**config.mk**
```make
export PLATFORM = asap7
export DESIGN_NAME = video_framebuffer
export DESIGN_NICKNAME = d
export VERILOG_FILES = /design/src/rtl/video_pkg.sv /design/src/rtl/fb_clear_seq.sv /design/src/rtl/video_framebuffer.sv
export SDC_FILE = /design/constraint.sdc
export NUM_CORES = 1
export LEC_CHECK = 0
export BUFFER_PORTS_ARGS = -buffer_cell BUFx2_ASAP7_75t_R
export CORE_ASPECT_RATIO = 1.75
export CORE_UTILIZATION = 45
export CORNER = BC
export DETAILED_ROUTE_END_ITERATION = 12
export PLACE_DENSITY_LB_ADDON = 0.1
export SLEW_MARGIN = 10
export SYNTH_ARGS = -nofsm -noshare
export SYNTH_HDL_FRONTEND = slang
export SYNTH_SLANG_ARGS = --single-unit
export TNS_END_PERCENT = 5
```
**constraint.sdc**
```tcl
# times in ps, capacitances in fF
create_clock -name clk -period 280 [get_ports clk]
set_input_delay 28 -clock clk [delete_from_list [all_inputs] [get_ports clk]]
set_output_delay 28 -clock clk [all_outputs]
set_load 5 [all_outputs]
```
**src/rtl/video_pkg.sv**
```systemverilog
// Shared constants for the video framebuffer: write-mode encodings and
// clear-sequencer state encoding.
package video_pkg;

    localparam logic [1:0] WM_WRITE  = 2'b00;
    localparam logic [1:0] WM_SET    = 2'b01;
    localparam logic [1:0] WM_CLR    = 2'b10;
    localparam logic [1:0] WM_TOGGLE = 2'b11;

    typedef enum logic {
        ST_IDLE  = 1'b0,
        ST_CLEAR = 1'b1
    } state_t;

endpackage

```
**src/rtl/fb_clear_seq.sv**
```systemverilog
// Clear sequencer: sweeps every cell address once after reset or on request,
// and gates the write port while the sweep runs.
module fb_clear_seq
    import video_pkg::*;
#(
    parameter int unsigned DEPTH = 256,
    parameter int unsigned AW    = $clog2(DEPTH)
) (
    input  logic          clk,
    input  logic          rst_n,
    input  logic          clr_start,
    output logic          busy,
    output logic [AW-1:0] clr_addr,
    output logic          clr_we
);

    state_t        state;
    state_t        state_nxt;
    logic [AW-1:0] cnt;
    logic [AW-1:0] cnt_nxt;

    // Next-state: a request during the sweep is ignored so it never restarts.
    always_comb begin
        state_nxt = state;
        cnt_nxt   = cnt;
        case (state)
            ST_CLEAR: begin
                if (cnt == AW'(DEPTH - 1)) begin
                    state_nxt = ST_IDLE;
                    cnt_nxt   = '0;
                end else begin
                    cnt_nxt = cnt + AW'(1);
                end
            end
            ST_IDLE: begin
                if (clr_start) begin
                    state_nxt = ST_CLEAR;
                    cnt_nxt   = '0;
                end
            end
            default: begin
                state_nxt = ST_CLEAR;
                cnt_nxt   = '0;
            end
        endcase
    end

    always_ff @(posedge clk) begin
        if (!rst_n) begin
            state <= ST_CLEAR;
            cnt   <= '0;
        end else begin
            state <= state_nxt;
            cnt   <= cnt_nxt;
        end
    end

    assign busy     = (state == ST_CLEAR);
    assign clr_we   = (state == ST_CLEAR);
    assign clr_addr = cnt;

endmodule

```
**src/rtl/video_framebuffer.sv**
```systemverilog
// Parametrised pixel framebuffer with a read-modify-write write port,
// a registered read port and a sequential clear engine.
module video_framebuffer
    import video_pkg::*;
#(
    parameter  int unsigned COLS  = 16,
    parameter  int unsigned ROWS  = 16,
    parameter  int unsigned BPP   = 1,
    localparam int unsigned XW    = $clog2(COLS),
    localparam int unsigned YW    = $clog2(ROWS),
    localparam int unsigned DEPTH = COLS * ROWS,
    localparam int unsigned AW    = $clog2(DEPTH)
) (
    input  logic           clk,
    input  logic           rst_n,
    input  logic           wr_valid,
    output logic           wr_ready,
    input  logic [XW-1:0]  wr_x,
    input  logic [YW-1:0]  wr_y,
    input  logic [1:0]     wr_mode,
    input  logic [BPP-1:0] wr_data,
    input  logic           rd_en,
    input  logic [XW-1:0]  rd_x,
    input  logic [YW-1:0]  rd_y,
    output logic [BPP-1:0] rd_data,
    output logic           rd_valid,
    input  logic           clr_start,
    output logic           busy
);

    logic [BPP-1:0] mem [DEPTH];

    logic [AW-1:0]  clr_addr;
    logic           clr_we;
    logic [AW-1:0]  wr_addr;
    logic [AW-1:0]  rd_addr;
    logic           wr_in_range;
    logic           rd_in_range;
    logic           wr_fire;
    logic [BPP-1:0] wr_cur;
    logic [BPP-1:0] wr_new;

    fb_clear_seq #(
        .DEPTH (DEPTH),
        .AW    (AW)
    ) u_clear_seq (
        .clk       (clk),
        .rst_n     (rst_n),
        .clr_start (clr_start),
        .busy      (busy),
        .clr_addr  (clr_addr),
        .clr_we    (clr_we)
    );

    // Ready depends on sequencer state only, never on the request inputs.
    assign wr_ready = ~busy;

    // Range checks are done at 32 bits so they stay meaningful for power-of-two sizes.
    assign wr_in_range = (32'(wr_x) < COLS) && (32'(wr_y) < ROWS);
    assign rd_in_range = (32'(rd_x) < COLS) && (32'(rd_y) < ROWS);
    assign wr_addr     = AW'(wr_y) * AW'(COLS) + AW'(wr_x);
    assign rd_addr     = AW'(rd_y) * AW'(COLS) + AW'(rd_x);
    assign wr_fire     = wr_valid && wr_ready && wr_in_range;
    assign wr_cur      = mem[wr_addr];

    always_comb begin
        wr_new = wr_cur;
        case (wr_mode)
            WM_WRITE:  wr_new = wr_data;
            WM_SET:    wr_new = wr_cur | wr_data;
            WM_CLR:    wr_new = wr_cur & ~wr_data;
            WM_TOGGLE: wr_new = wr_cur ^ wr_data;
            default:   wr_new = wr_cur;
        endcase
    end

    // Storage: the sweep and the write port are mutually exclusive by state.
    always_ff @(posedge clk) begin
        if (clr_we) begin
            mem[clr_addr] <= '0;
        end else if (wr_fire) begin
            mem[wr_addr] <= wr_new;
        end
    end

    // Read register returns pre-write data and masks the array during a sweep.
    always_ff @(posedge clk) begin
        if (!rst_n) begin
            rd_data  <= '0;
            rd_valid <= 1'b0;
        end else begin
            rd_valid <= rd_en;
            if (rd_en) begin
                rd_data <= (busy || !rd_in_range) ? BPP'(0) : mem[rd_addr];
            end
        end
    end

endmodule

```
==> results of run 1 <==
## metrics by stage
| stage | cell area, um2 | power [W] | cells | worst slack [ps] | setup TNS (ps) |
|---|---|---|---|---|---|
| after floorplan | 284 | 0.00216 | 2486 | -8.76 | -1828 |
| after global placement | 301 | 0.00225 | 2826 | -58.0 | -13357 |
| after detailed placement | 301 | 0.00225 | 2826 | -56.1 | -13010 |
| after CTS | 309 | 0.00333 | 2866 | -11.5 | -1255 |
| after global routing | 309 | 0.00339 | 2869 | -20.0 | -2847 |
| final | 309 | 0.00332 | 2869 | -19.3 | -2392 |
## repair_timing
item / CTS / global route
endpoints found under the hold margin: 11 / 0
setup buffers: 4 / 3
hold buffers: 11 / 0
gates cloned: 0 / 0
setup endpoints to repair: 254 / 254
pin swaps: 3 / 4
gates resized for setup: 4 / 1
## cells by family after synthesis
kind of cell	synth area share
simple gates	0.218
flops	0.276
compound gates	0.373
buf+inv	0.133
## flip-flops by register name (all words and copies together) (netlist names)
name,cells
rd_valid,1
u_clear_seq.busy,1
u_clear_seq.clr_addr,8
mem,256
rd_data,1
## final cells by class
class                   instances  area, um2  area share
clock buffers                  23       5.70      0.0185
clock inverters                 2      0.394     0.00127
inverters                     348       15.2      0.0493
multi-input cells            1634        167       0.540
flip-flops and latches        267       77.9       0.252
well taps                     244       7.12      0.0230
repair buffers                351       35.9       0.116
## worst max path at each step
| stage | start | endpoint | depth (start not counted) |
|---|---|---|---|
| global placement | wr_x[0] | mem[5] | 13 |
| CTS | mem[151] | mem[192] | 11 |
| floorplan | wr_x[0] | mem[106] | 15 |
| finish | mem[151] | mem[170] | 11 |
| detailed placement | wr_x[0] | mem[5] | 13 |
| global route | mem[151] | mem[212] | 11 |
## worst reg2reg max path, stage delays in order, from the launching register on
cell      delay (ps)
DFFHQNx2          50
NAND2x2           13
OA21x2            16
AO221x1           23
OA22x2            20
AOI211x1          15
OR5x1             37
AND3x1            18
AO21x2            30
BUFx6f            22
BUFx6f            24
AOI22x1           20
## cell usage after synthesis (8+ instances only)
library cell	instances
AND2x2	30
AND3x1	69
AO21x1	68
AO221x1	26
AOI21x1	228
AOI22x1	31
BUFx12f	22
BUFx2	191
BUFx3	14
BUFx6f	8
DFFHQNx1	267
INVx1	348
NAND2x1	269
NOR2x1	70
OA211x2	199
OA21x2	350
OR2x2	34
OR3x1	217
## power breakdown
part | switching [W] | internal, W | total (W) | leakage (nW)
Combinational | 0.000391 | 0.000322 | 0.000714 | 182
Clock | 0.000544 | 0.000566 | 0.00111 | 5.74
Sequential | 0.0000196 | 0.00148 | 0.00149 | 33.7
## routing by layer
layer,up-vias,GRT usage,wire [um]
M6,0,0,0
M3,1016,0.313,4580
M7,-,0,0
M5,0,0.0245,207
M4,119,0.0166,545
M2,12700,0.264,2730
M1,8714,-,-
==> metrics, run 1 <==
status=complete, but fails checks; failing checks=setup timing; library cells used by synthesis=30; crit-path cells=NAND2x2, OA21x2, AO221x1, OA22x2, AOI211x1, OR5x1, AND3x1, AO21x2, BUFx6f, BUFx6f, AOI22x1; Async SR Flop Fraction=0; TritonRoute pass-1 iters=5; gr usage total=0.130; Tmin final=299 ps; Reg2Reg Setup Slack=-19 ps; row cnt=122; reg2reg end=mem[170]; crit-path max FO=13; Max Slew Vio Count=0; htree depth=1; Critical Path Most Common Cell=BUFx6f; buffers added on ports=27; total CTS buffers=16; Clk Latency, worst-skew pair=70 ps; cell family with most CP delay=compound AO/OA/AOI/OAI gates; crit path DAT=355 ps; Min-Delay Startpoint=clr_start; Final WS setup=-19.3 ps; Nets=2,642; top cell type by total area after synthesis=DFFHQNx1; Req. time, crit path=336 ps; leakage power=222 nW; clk sink count=267; R2R depth=11; First DRT Iteration DRCs=412; RSZ-0062 raised after global routing=true; crit start category=flop; Slew headroom=0.658; Hold Fails Final Rpt=0; initial core utilization=0.454; Clock Path Buffers=3; final setup fails=254; total I/O pin count=28; Critical R2R Launch=mem[151]; Hold Path Depth=5; synth-to-layout area growth=9.54%; Congestion Overflow GR=0; post-synth top area share=0.276; class of the worst hold path=input pin to flop; Net Count, Synth=2,510; clock skew=10.5 ps; Worst-path clk slew=16 ps; CTS tree=built; Worst VDD drop=5.47 mV; synth top area cells=DFFHQNx1 (28%), OA21x2 (13%), AOI21x1 (9.4%); Antenna Cells=0; Post-DRT Antenna Nets=0; fin crit share=1.07; number of max-cap violations=0; synth warn=1; drt wl/cell=2.81 um; Vias/cell=7.86; largest net degree at the start of global routing=39; Worst-Margin Slew=109 ps; routed via count=22,600; critical path endpoint category=flop; Primary FF master, synth=DFFHQNx1; global-route wire length before repair=11.8 mm; Die Area=735 um2; FF+latch count, synth=267; CP bufs+invs=2; drc violations=0; synthesized cell area=282 um2; worst hold path endpoint=u_clear_seq.clr_addr[4]; commonest non-fill, non-tap cell in the layout=OA21x2; CP peak stage delay=50 ps; core area=621 um2; Routed WL=8.06 mm; crit path kind=flop to flop; Avg Cell Area, Syn=0.113 um2; FMAX=3.34 GHz; fraction of layout instances using a drive strength above 1=0.384; vias in the first global route=20,300; Die W=20.9 um; commonest cells after routing, fill and taps aside=OA21x2 (350), INVx1 (348), NAND2x1 (268); fillcell total=3,402; Slowest-stage cell, CP=DFFHQNx2; Final Util=0.498; worst hold slack=8.11 ps; Die Y=35.1 um; Power per Cell Area=10,700 nW/um2; final HPWL from detailed placement=5.92 mm; CTS root buffer=BUFx8; GP Congestion=0.600; Seq/Total Area, Yosys=0.276; Synth Instances=2,486
No activity file was read; power rests on OpenSTA's default activity.
==> run 2, diff against run 1 <==
ABC_AREA = 1   (was not set)
clock period = 255 ps   (was 280 ps; I/O delays follow)
==> run 2 against run 1 <==
Against the previous run: the flow still finishes with violations (setup timing); register-to-register slack lost 7 ps; critical path depth grew 7; count of clock-buffer cells in the layout is the same; critical path type is now input pin to flop; clock power grew 20%; flip-flop and latch count is the same; clock skew shrank 0.34 ps; worst hold slack lost 1.2 ps; final area grew 7.3%; power grew 9.8%.
==> metrics, run 2 <==
internal power=0.00262 W; wl on M2=2.78 mm; Post-DRT Antenna Nets=0; Routed WL=8.31 mm; Logic pwr share=0.187; CTS root buffer=BUFx8; crit-path cells=BUFx2, INVx6, BUFx24, OA21x2, AOI21x1, AOI21x1, NAND2x1, NAND2x1, AOI21x1, OAI21x1, AOI21x1, INVx1, NAND2x1, OAI21x1, NAND2x2, BUFx6f, BUFx12f, AOI21x1; Antenna Cells=0; gr usage total=0.138; routed via count=22,800; Slew headroom=0.746; Worst-path clk slew=19 ps; crit-path max FO=27; Reg2Reg Setup Slack=-26 ps; Final Non-Filler Cells=3,050; clock skew=10.2 ps; Max Slew Vio Count=0; Primary FF master, synth=DFFHQNx1; FMAX=3.52 GHz; clk sink count=267; crit path kind=input pin to flop; Worst-Margin Slew=81.4 ps; buffers added on ports=27; commonest cells after routing, fill and taps aside=AOI21x1 (447), BUFx3 (447), NOR2x1 (430); vias in the first global route=21,000; initial core utilization=0.452; Critical Path Most Common Cell=AOI21x1; most common cell in the netlist=AOI21x1; Vias/cell=7.47; total I/O pin count=28; Hold Fails Final Rpt=0; crit path DAT=339 ps; post-synth top area share=0.282; Net Count, Synth=2,394; synth top area cells=DFFHQNx1 (28%), AOI21x1 (19%), NOR2x1 (14%); Final WS setup=-29.3 ps; Final Util=0.543; failing checks=setup timing; Sw Share=0.282; Tmin final=284 ps; FF+latch count, synth=267; library cells used by synthesis=25; total CTS buffers=16; synth-to-layout area growth=20.0%; CTS tree=built; status=complete, but fails checks; fin crit share=1.11; Slowest-stage cell, CP=BUFx24; Nets=2,825; M3 routed WL=4.63 mm; final setup fails=249; top cells by count, synth=AOI21x1 (447), NOR2x1 (432), AO21x1 (349); largest net degree at the start of global routing=36; synthesized cell area=276 um2; CP peak stage delay=31 ps; drt wl/cell=2.73 um; Async SR Flop Fraction=0; Power per Cell Area=11,000 nW/um2; grt peak-use layer=M3; Congestion Overflow GR=0; grt M4 use=0.0137; GR Util M2=0.289; Worst VDD drop=6.47 mV; final HPWL from detailed placement=6.03 mm; Die W=20.7 um; Avg Cell Area, Syn=0.117 um2; fraction of layout instances using a drive strength above 1=0.306; synth warn=1; Net Sw Power=0.00103 W; Die Y=34.8 um; Synth Instances=2,370; Seq/Total Area, Yosys=0.282; crit start category=input pin; Clk Latency, worst-skew pair=70 ps; class of the worst hold path=input pin to flop; row cnt=121; leakage power=235 nW; top cell type by total area after synthesis=DFFHQNx1; core area=610 um2; M4 WL=705 um; placed cell count=3,010; Clock Path Buffers=3; TritonRoute pass-1 iters=4; htree depth=1; critical path endpoint category=flop; number of max-cap violations=0; Req. time, crit path=310 ps; Die Area=721 um2; Clk pwr share=0.366; Biggest register=mem; GP Congestion=0.610; cell family with most CP delay=buffers and inverters; drc violations=0; grt M3 use=0.330; global-route wire length before repair=12.1 mm; CP bufs+invs=6; RSZ-0062 raised after global routing=true; First DRT Iteration DRCs=294; Largest register FFs=256; share of power burned in registers=0.447
==> run 2: power groups by stage <==
stage               Sequential (W)  Combinational (W)  Clock (W)
floorplan                  0.00168           0.000519          0
global placement           0.00168           0.000674          0
detailed placement         0.00168           0.000676          0
CTS                        0.00163           0.000680    0.00134
global route               0.00163           0.000705    0.00138
finish                     0.00163           0.000683    0.00133
==> run 2: path summary, 6_finish.rpt <==
path,cells after the start,to,from
worst max-delay path,18,mem[161],wr_x[0]
worst min-delay path,6,rd_data,rd_y[2]
worst max register to register,16,mem[206],mem[170]
worst min register to register,3,mem[68],mem[68]
==> run 2: metal layers <==
metal  up-vias  part of all wire
M3        1169              0.56
M2       12800              0.33
M7           -                 0
M1        8684                 -
M4         105             0.085
M6           0                 0
M5           0             0.024
==> run 2: metrics by stage <==
stage	setup WS, ps	hold WS [ps]	setup TNS [ps]	power (W)	instance area, um2
after floorplan	-17.8	27.7	-3557	0.00220	279
after global placement	-86.5	43.1	-19798	0.00236	322
after detailed placement	-79.5	43.8	-18014	0.00236	322
after CTS	-19.0	4.23	-3447	0.00365	330
after global routing	-31.8	4.65	-6313	0.00371	331
final	-29.3	6.86	-5529	0.00364	331
==> run 2: tightest hold or removal path: cells and delay by family <==
kind,cells,cell delay [ps]
AO/OA/AOI/OAI,4,34
buffers and inverters,2,28
==> run 2: what timing repair did <==
| item | CTS | global route |
|---|---|---|
| gates cloned | 2 | 0 |
| resized for setup | 7 | 21 |
| hold buffers | 10 | 0 |
| hold endpoints to repair | 11 | 0 |
| endpoints found under the setup margin | 239 | 254 |
| setup buffers | 1 | 2 |
| pin swaps | 3 | 46 |
==> run 2: area by class of cell <==
type	count	area [um2]
flip-flops and latches	267	77.9
clock buffers	23	6.34
well taps	242	7.06
clock inverters	2	0.510
fillers	3427	279
inverters	193	8.66
repair buffers	610	61.6
multi-input cells	1713	169
==> run 2: kinds of logic after synthesis <==
kind of cell / synth area share
compound gates: 0.406
buf+inv: 0.107
flops: 0.282
simple gates: 0.205
==> run 3, diff against run 2 <==
BUFFER_PORTS_ARGS = not set   (was -buffer_cell BUFx2_ASAP7_75t_R)
DONT_BUFFER_PORTS = 1   (was not set)
==> run 3 against run 2 <==
Against the previous run: the run still ends with setup timing unresolved; cell count shrank 5.9%; final area is 4.8% lower; first-iteration DRC count is 14% lower; worst hold slack lost 1.7 ps.
==> metrics, run 3 (synthesis gave the netlist of run 2 again) <==
failing checks=setup timing; Final WS setup=-23.5 ps; Hold Fails Final Rpt=0; Die Area=721 um2; Slew headroom=0.466; largest net degree at the start of global routing=119; Max Slew Vio Count=0; synth-to-layout area growth=14.2%; leakage power=218 nW; gr usage total=0.135; Nets=2,641; Biggest register=mem; First DRT Iteration DRCs=254; Setup TNS=-4060 ps; Worst VDD drop=6.40 mV; crit path DAT=334 ps; crit-path max FO=7; CTS root buffer=BUFx8; Routed WL=8.14 mm; class of the worst hold path=input pin to flop; CP peak stage delay=40 ps; Power per Cell Area=11,400 nW/um2; TritonRoute pass-1 iters=4; final HPWL from detailed placement=5.55 mm; status=complete, but fails checks; number of max-cap violations=0; buffers added on ports=0; drc violations=0; row cnt=121; crit path kind=flop to flop; clk sink count=267; Largest register FFs=256; fraction of layout instances using a drive strength above 1=0.258; Worst-path clk slew=14 ps; Req. time, crit path=311 ps; FMAX=3.59 GHz; critical path endpoint category=flop; final setup fails=256; Congestion Overflow GR=0; drt wl/cell=2.84 um; RSZ-0062 raised after global routing=true; routed via count=22,200; commonest cells after routing, fill and taps aside=AOI21x1 (447), NOR2x1 (430), AO21x1 (349); crit start category=flop; Slowest-stage cell, CP=DFFHQNx1; htree depth=1; Clk Latency, worst-skew pair=70 ps; global-route wire length before repair=11.8 mm; Die W=20.7 um; total I/O pin count=28; core area=610 um2; Antenna Cells=0; Final Util=0.517; Worst-Margin Slew=171 ps; cell family with most CP delay=compound AO/OA/AOI/OAI gates; initial core utilization=0.452; clock skew=9.36 ps; fin crit share=1.09; Vias/cell=7.73; CTS tree=built; crit-path cells=INVx1, AO21x1, AO21x1, NAND2x1, NAND2x1, NAND2x1, AOI21x1, OAI21x1, AOI21x1, INVx1, NAND2x1, OAI21x1, NAND2x2, BUFx6f, BUFx12f, BUFx12f, AOI21x1; CP bufs+invs=5; GP Congestion=0.622; Critical Path Most Common Cell=NAND2x1; total CTS buffers=16; Die Y=34.8 um; Post-DRT Antenna Nets=0; commonest non-fill, non-tap cell in the layout=AOI21x1; Tmin final=279 ps; final instance area=315 um2; vias in the first global route=20,100; Clock Path Buffers=3; Placement Cell Area=302 um2
## run 3: cell count changes in the layout (fill, tap and decap cells not counted), moves of 2 or more
| cell | before | now |
|---|---|---|
| BUFx12 | 3 | 6 |
| BUFx12f | 8 | 16 |
| BUFx2 | 38 | 23 |
| BUFx24 | 3 | 0 |
| BUFx3 | 447 | 293 |
| BUFx6f | 114 | 91 |
| INVx1 | 185 | 183 |
| INVx2 | 5 | 8 |
## run 3: stage by stage
| step | instances | hold WS (ps) | worst slack [ps] | power, W |
|---|---|---|---|---|
| after floorplan | 2370 | 27.7 | -17.8 | 0.00220 |
| after global placement | 2808 | 28.3 | -100 | 0.00225 |
| after detailed placement | 2808 | 28.4 | -82.9 | 0.00225 |
| after CTS | 2867 | 1.10 | -16.3 | 0.00360 |
| after global routing | 2869 | 3.06 | -31.7 | 0.00365 |
| final | 2869 | 5.15 | -23.5 | 0.00359 |
## run 3: final timing paths
check / from / endpoint / slack, ps / cells past startpoint
setup / recovery: mem[209] / mem[24] / -24 / 17
hold reg to reg: mem[68] / mem[68] / 48 / 3
setup reg to reg: mem[209] / mem[24] / -24 / 17
hold / removal: wr_data / mem[45] / 5 / 5
## run 3: power breakdown
group	leakage (nW)	total (W)	switching, W	internal, W
combinational	171	0.000586	0.000316	0.000270
clock	6.96	0.00138	0.000638	0.000743
sequential	39.8	0.00163	0.0000159	0.00161
## run 3: repair_timing
item,in CTS,in global routing
pin swaps,39,31
setup endpoints to repair,252,256
setup buffers,2,1
hold buffers,22,0
endpoints found under the hold margin,11,0
gates cloned,7,1
resized for setup,52,7
## run 3: tightest hold or removal path, delay by kind of cell
family                 cells  cell delay (ps)
AOI/OAI and AO/OA          2               16
buffers and inverters      2               25
and+or+nand+nor            1               14
## run 3: final cells by class
cell class | instances | area [um2]
tap | 242 | 7.06
clock inverter | 3 | 0.700
inverter | 193 | 8.75
fill | 3379 | 295
multi-input combinational | 1713 | 169
clock buffer | 25 | 6.60
timing repair buffer | 426 | 45.2
sequential | 267 | 77.9
## run 3: routing by layer
layer,global-route usage,wire [um],vias to the layer above
M7,0,0,-
M6,0,1,0
M5,0.0249,191,2
M4,0.0186,666,91
M3,0.325,4580,1150
M2,0.276,2700,12600
M1,-,-,8319
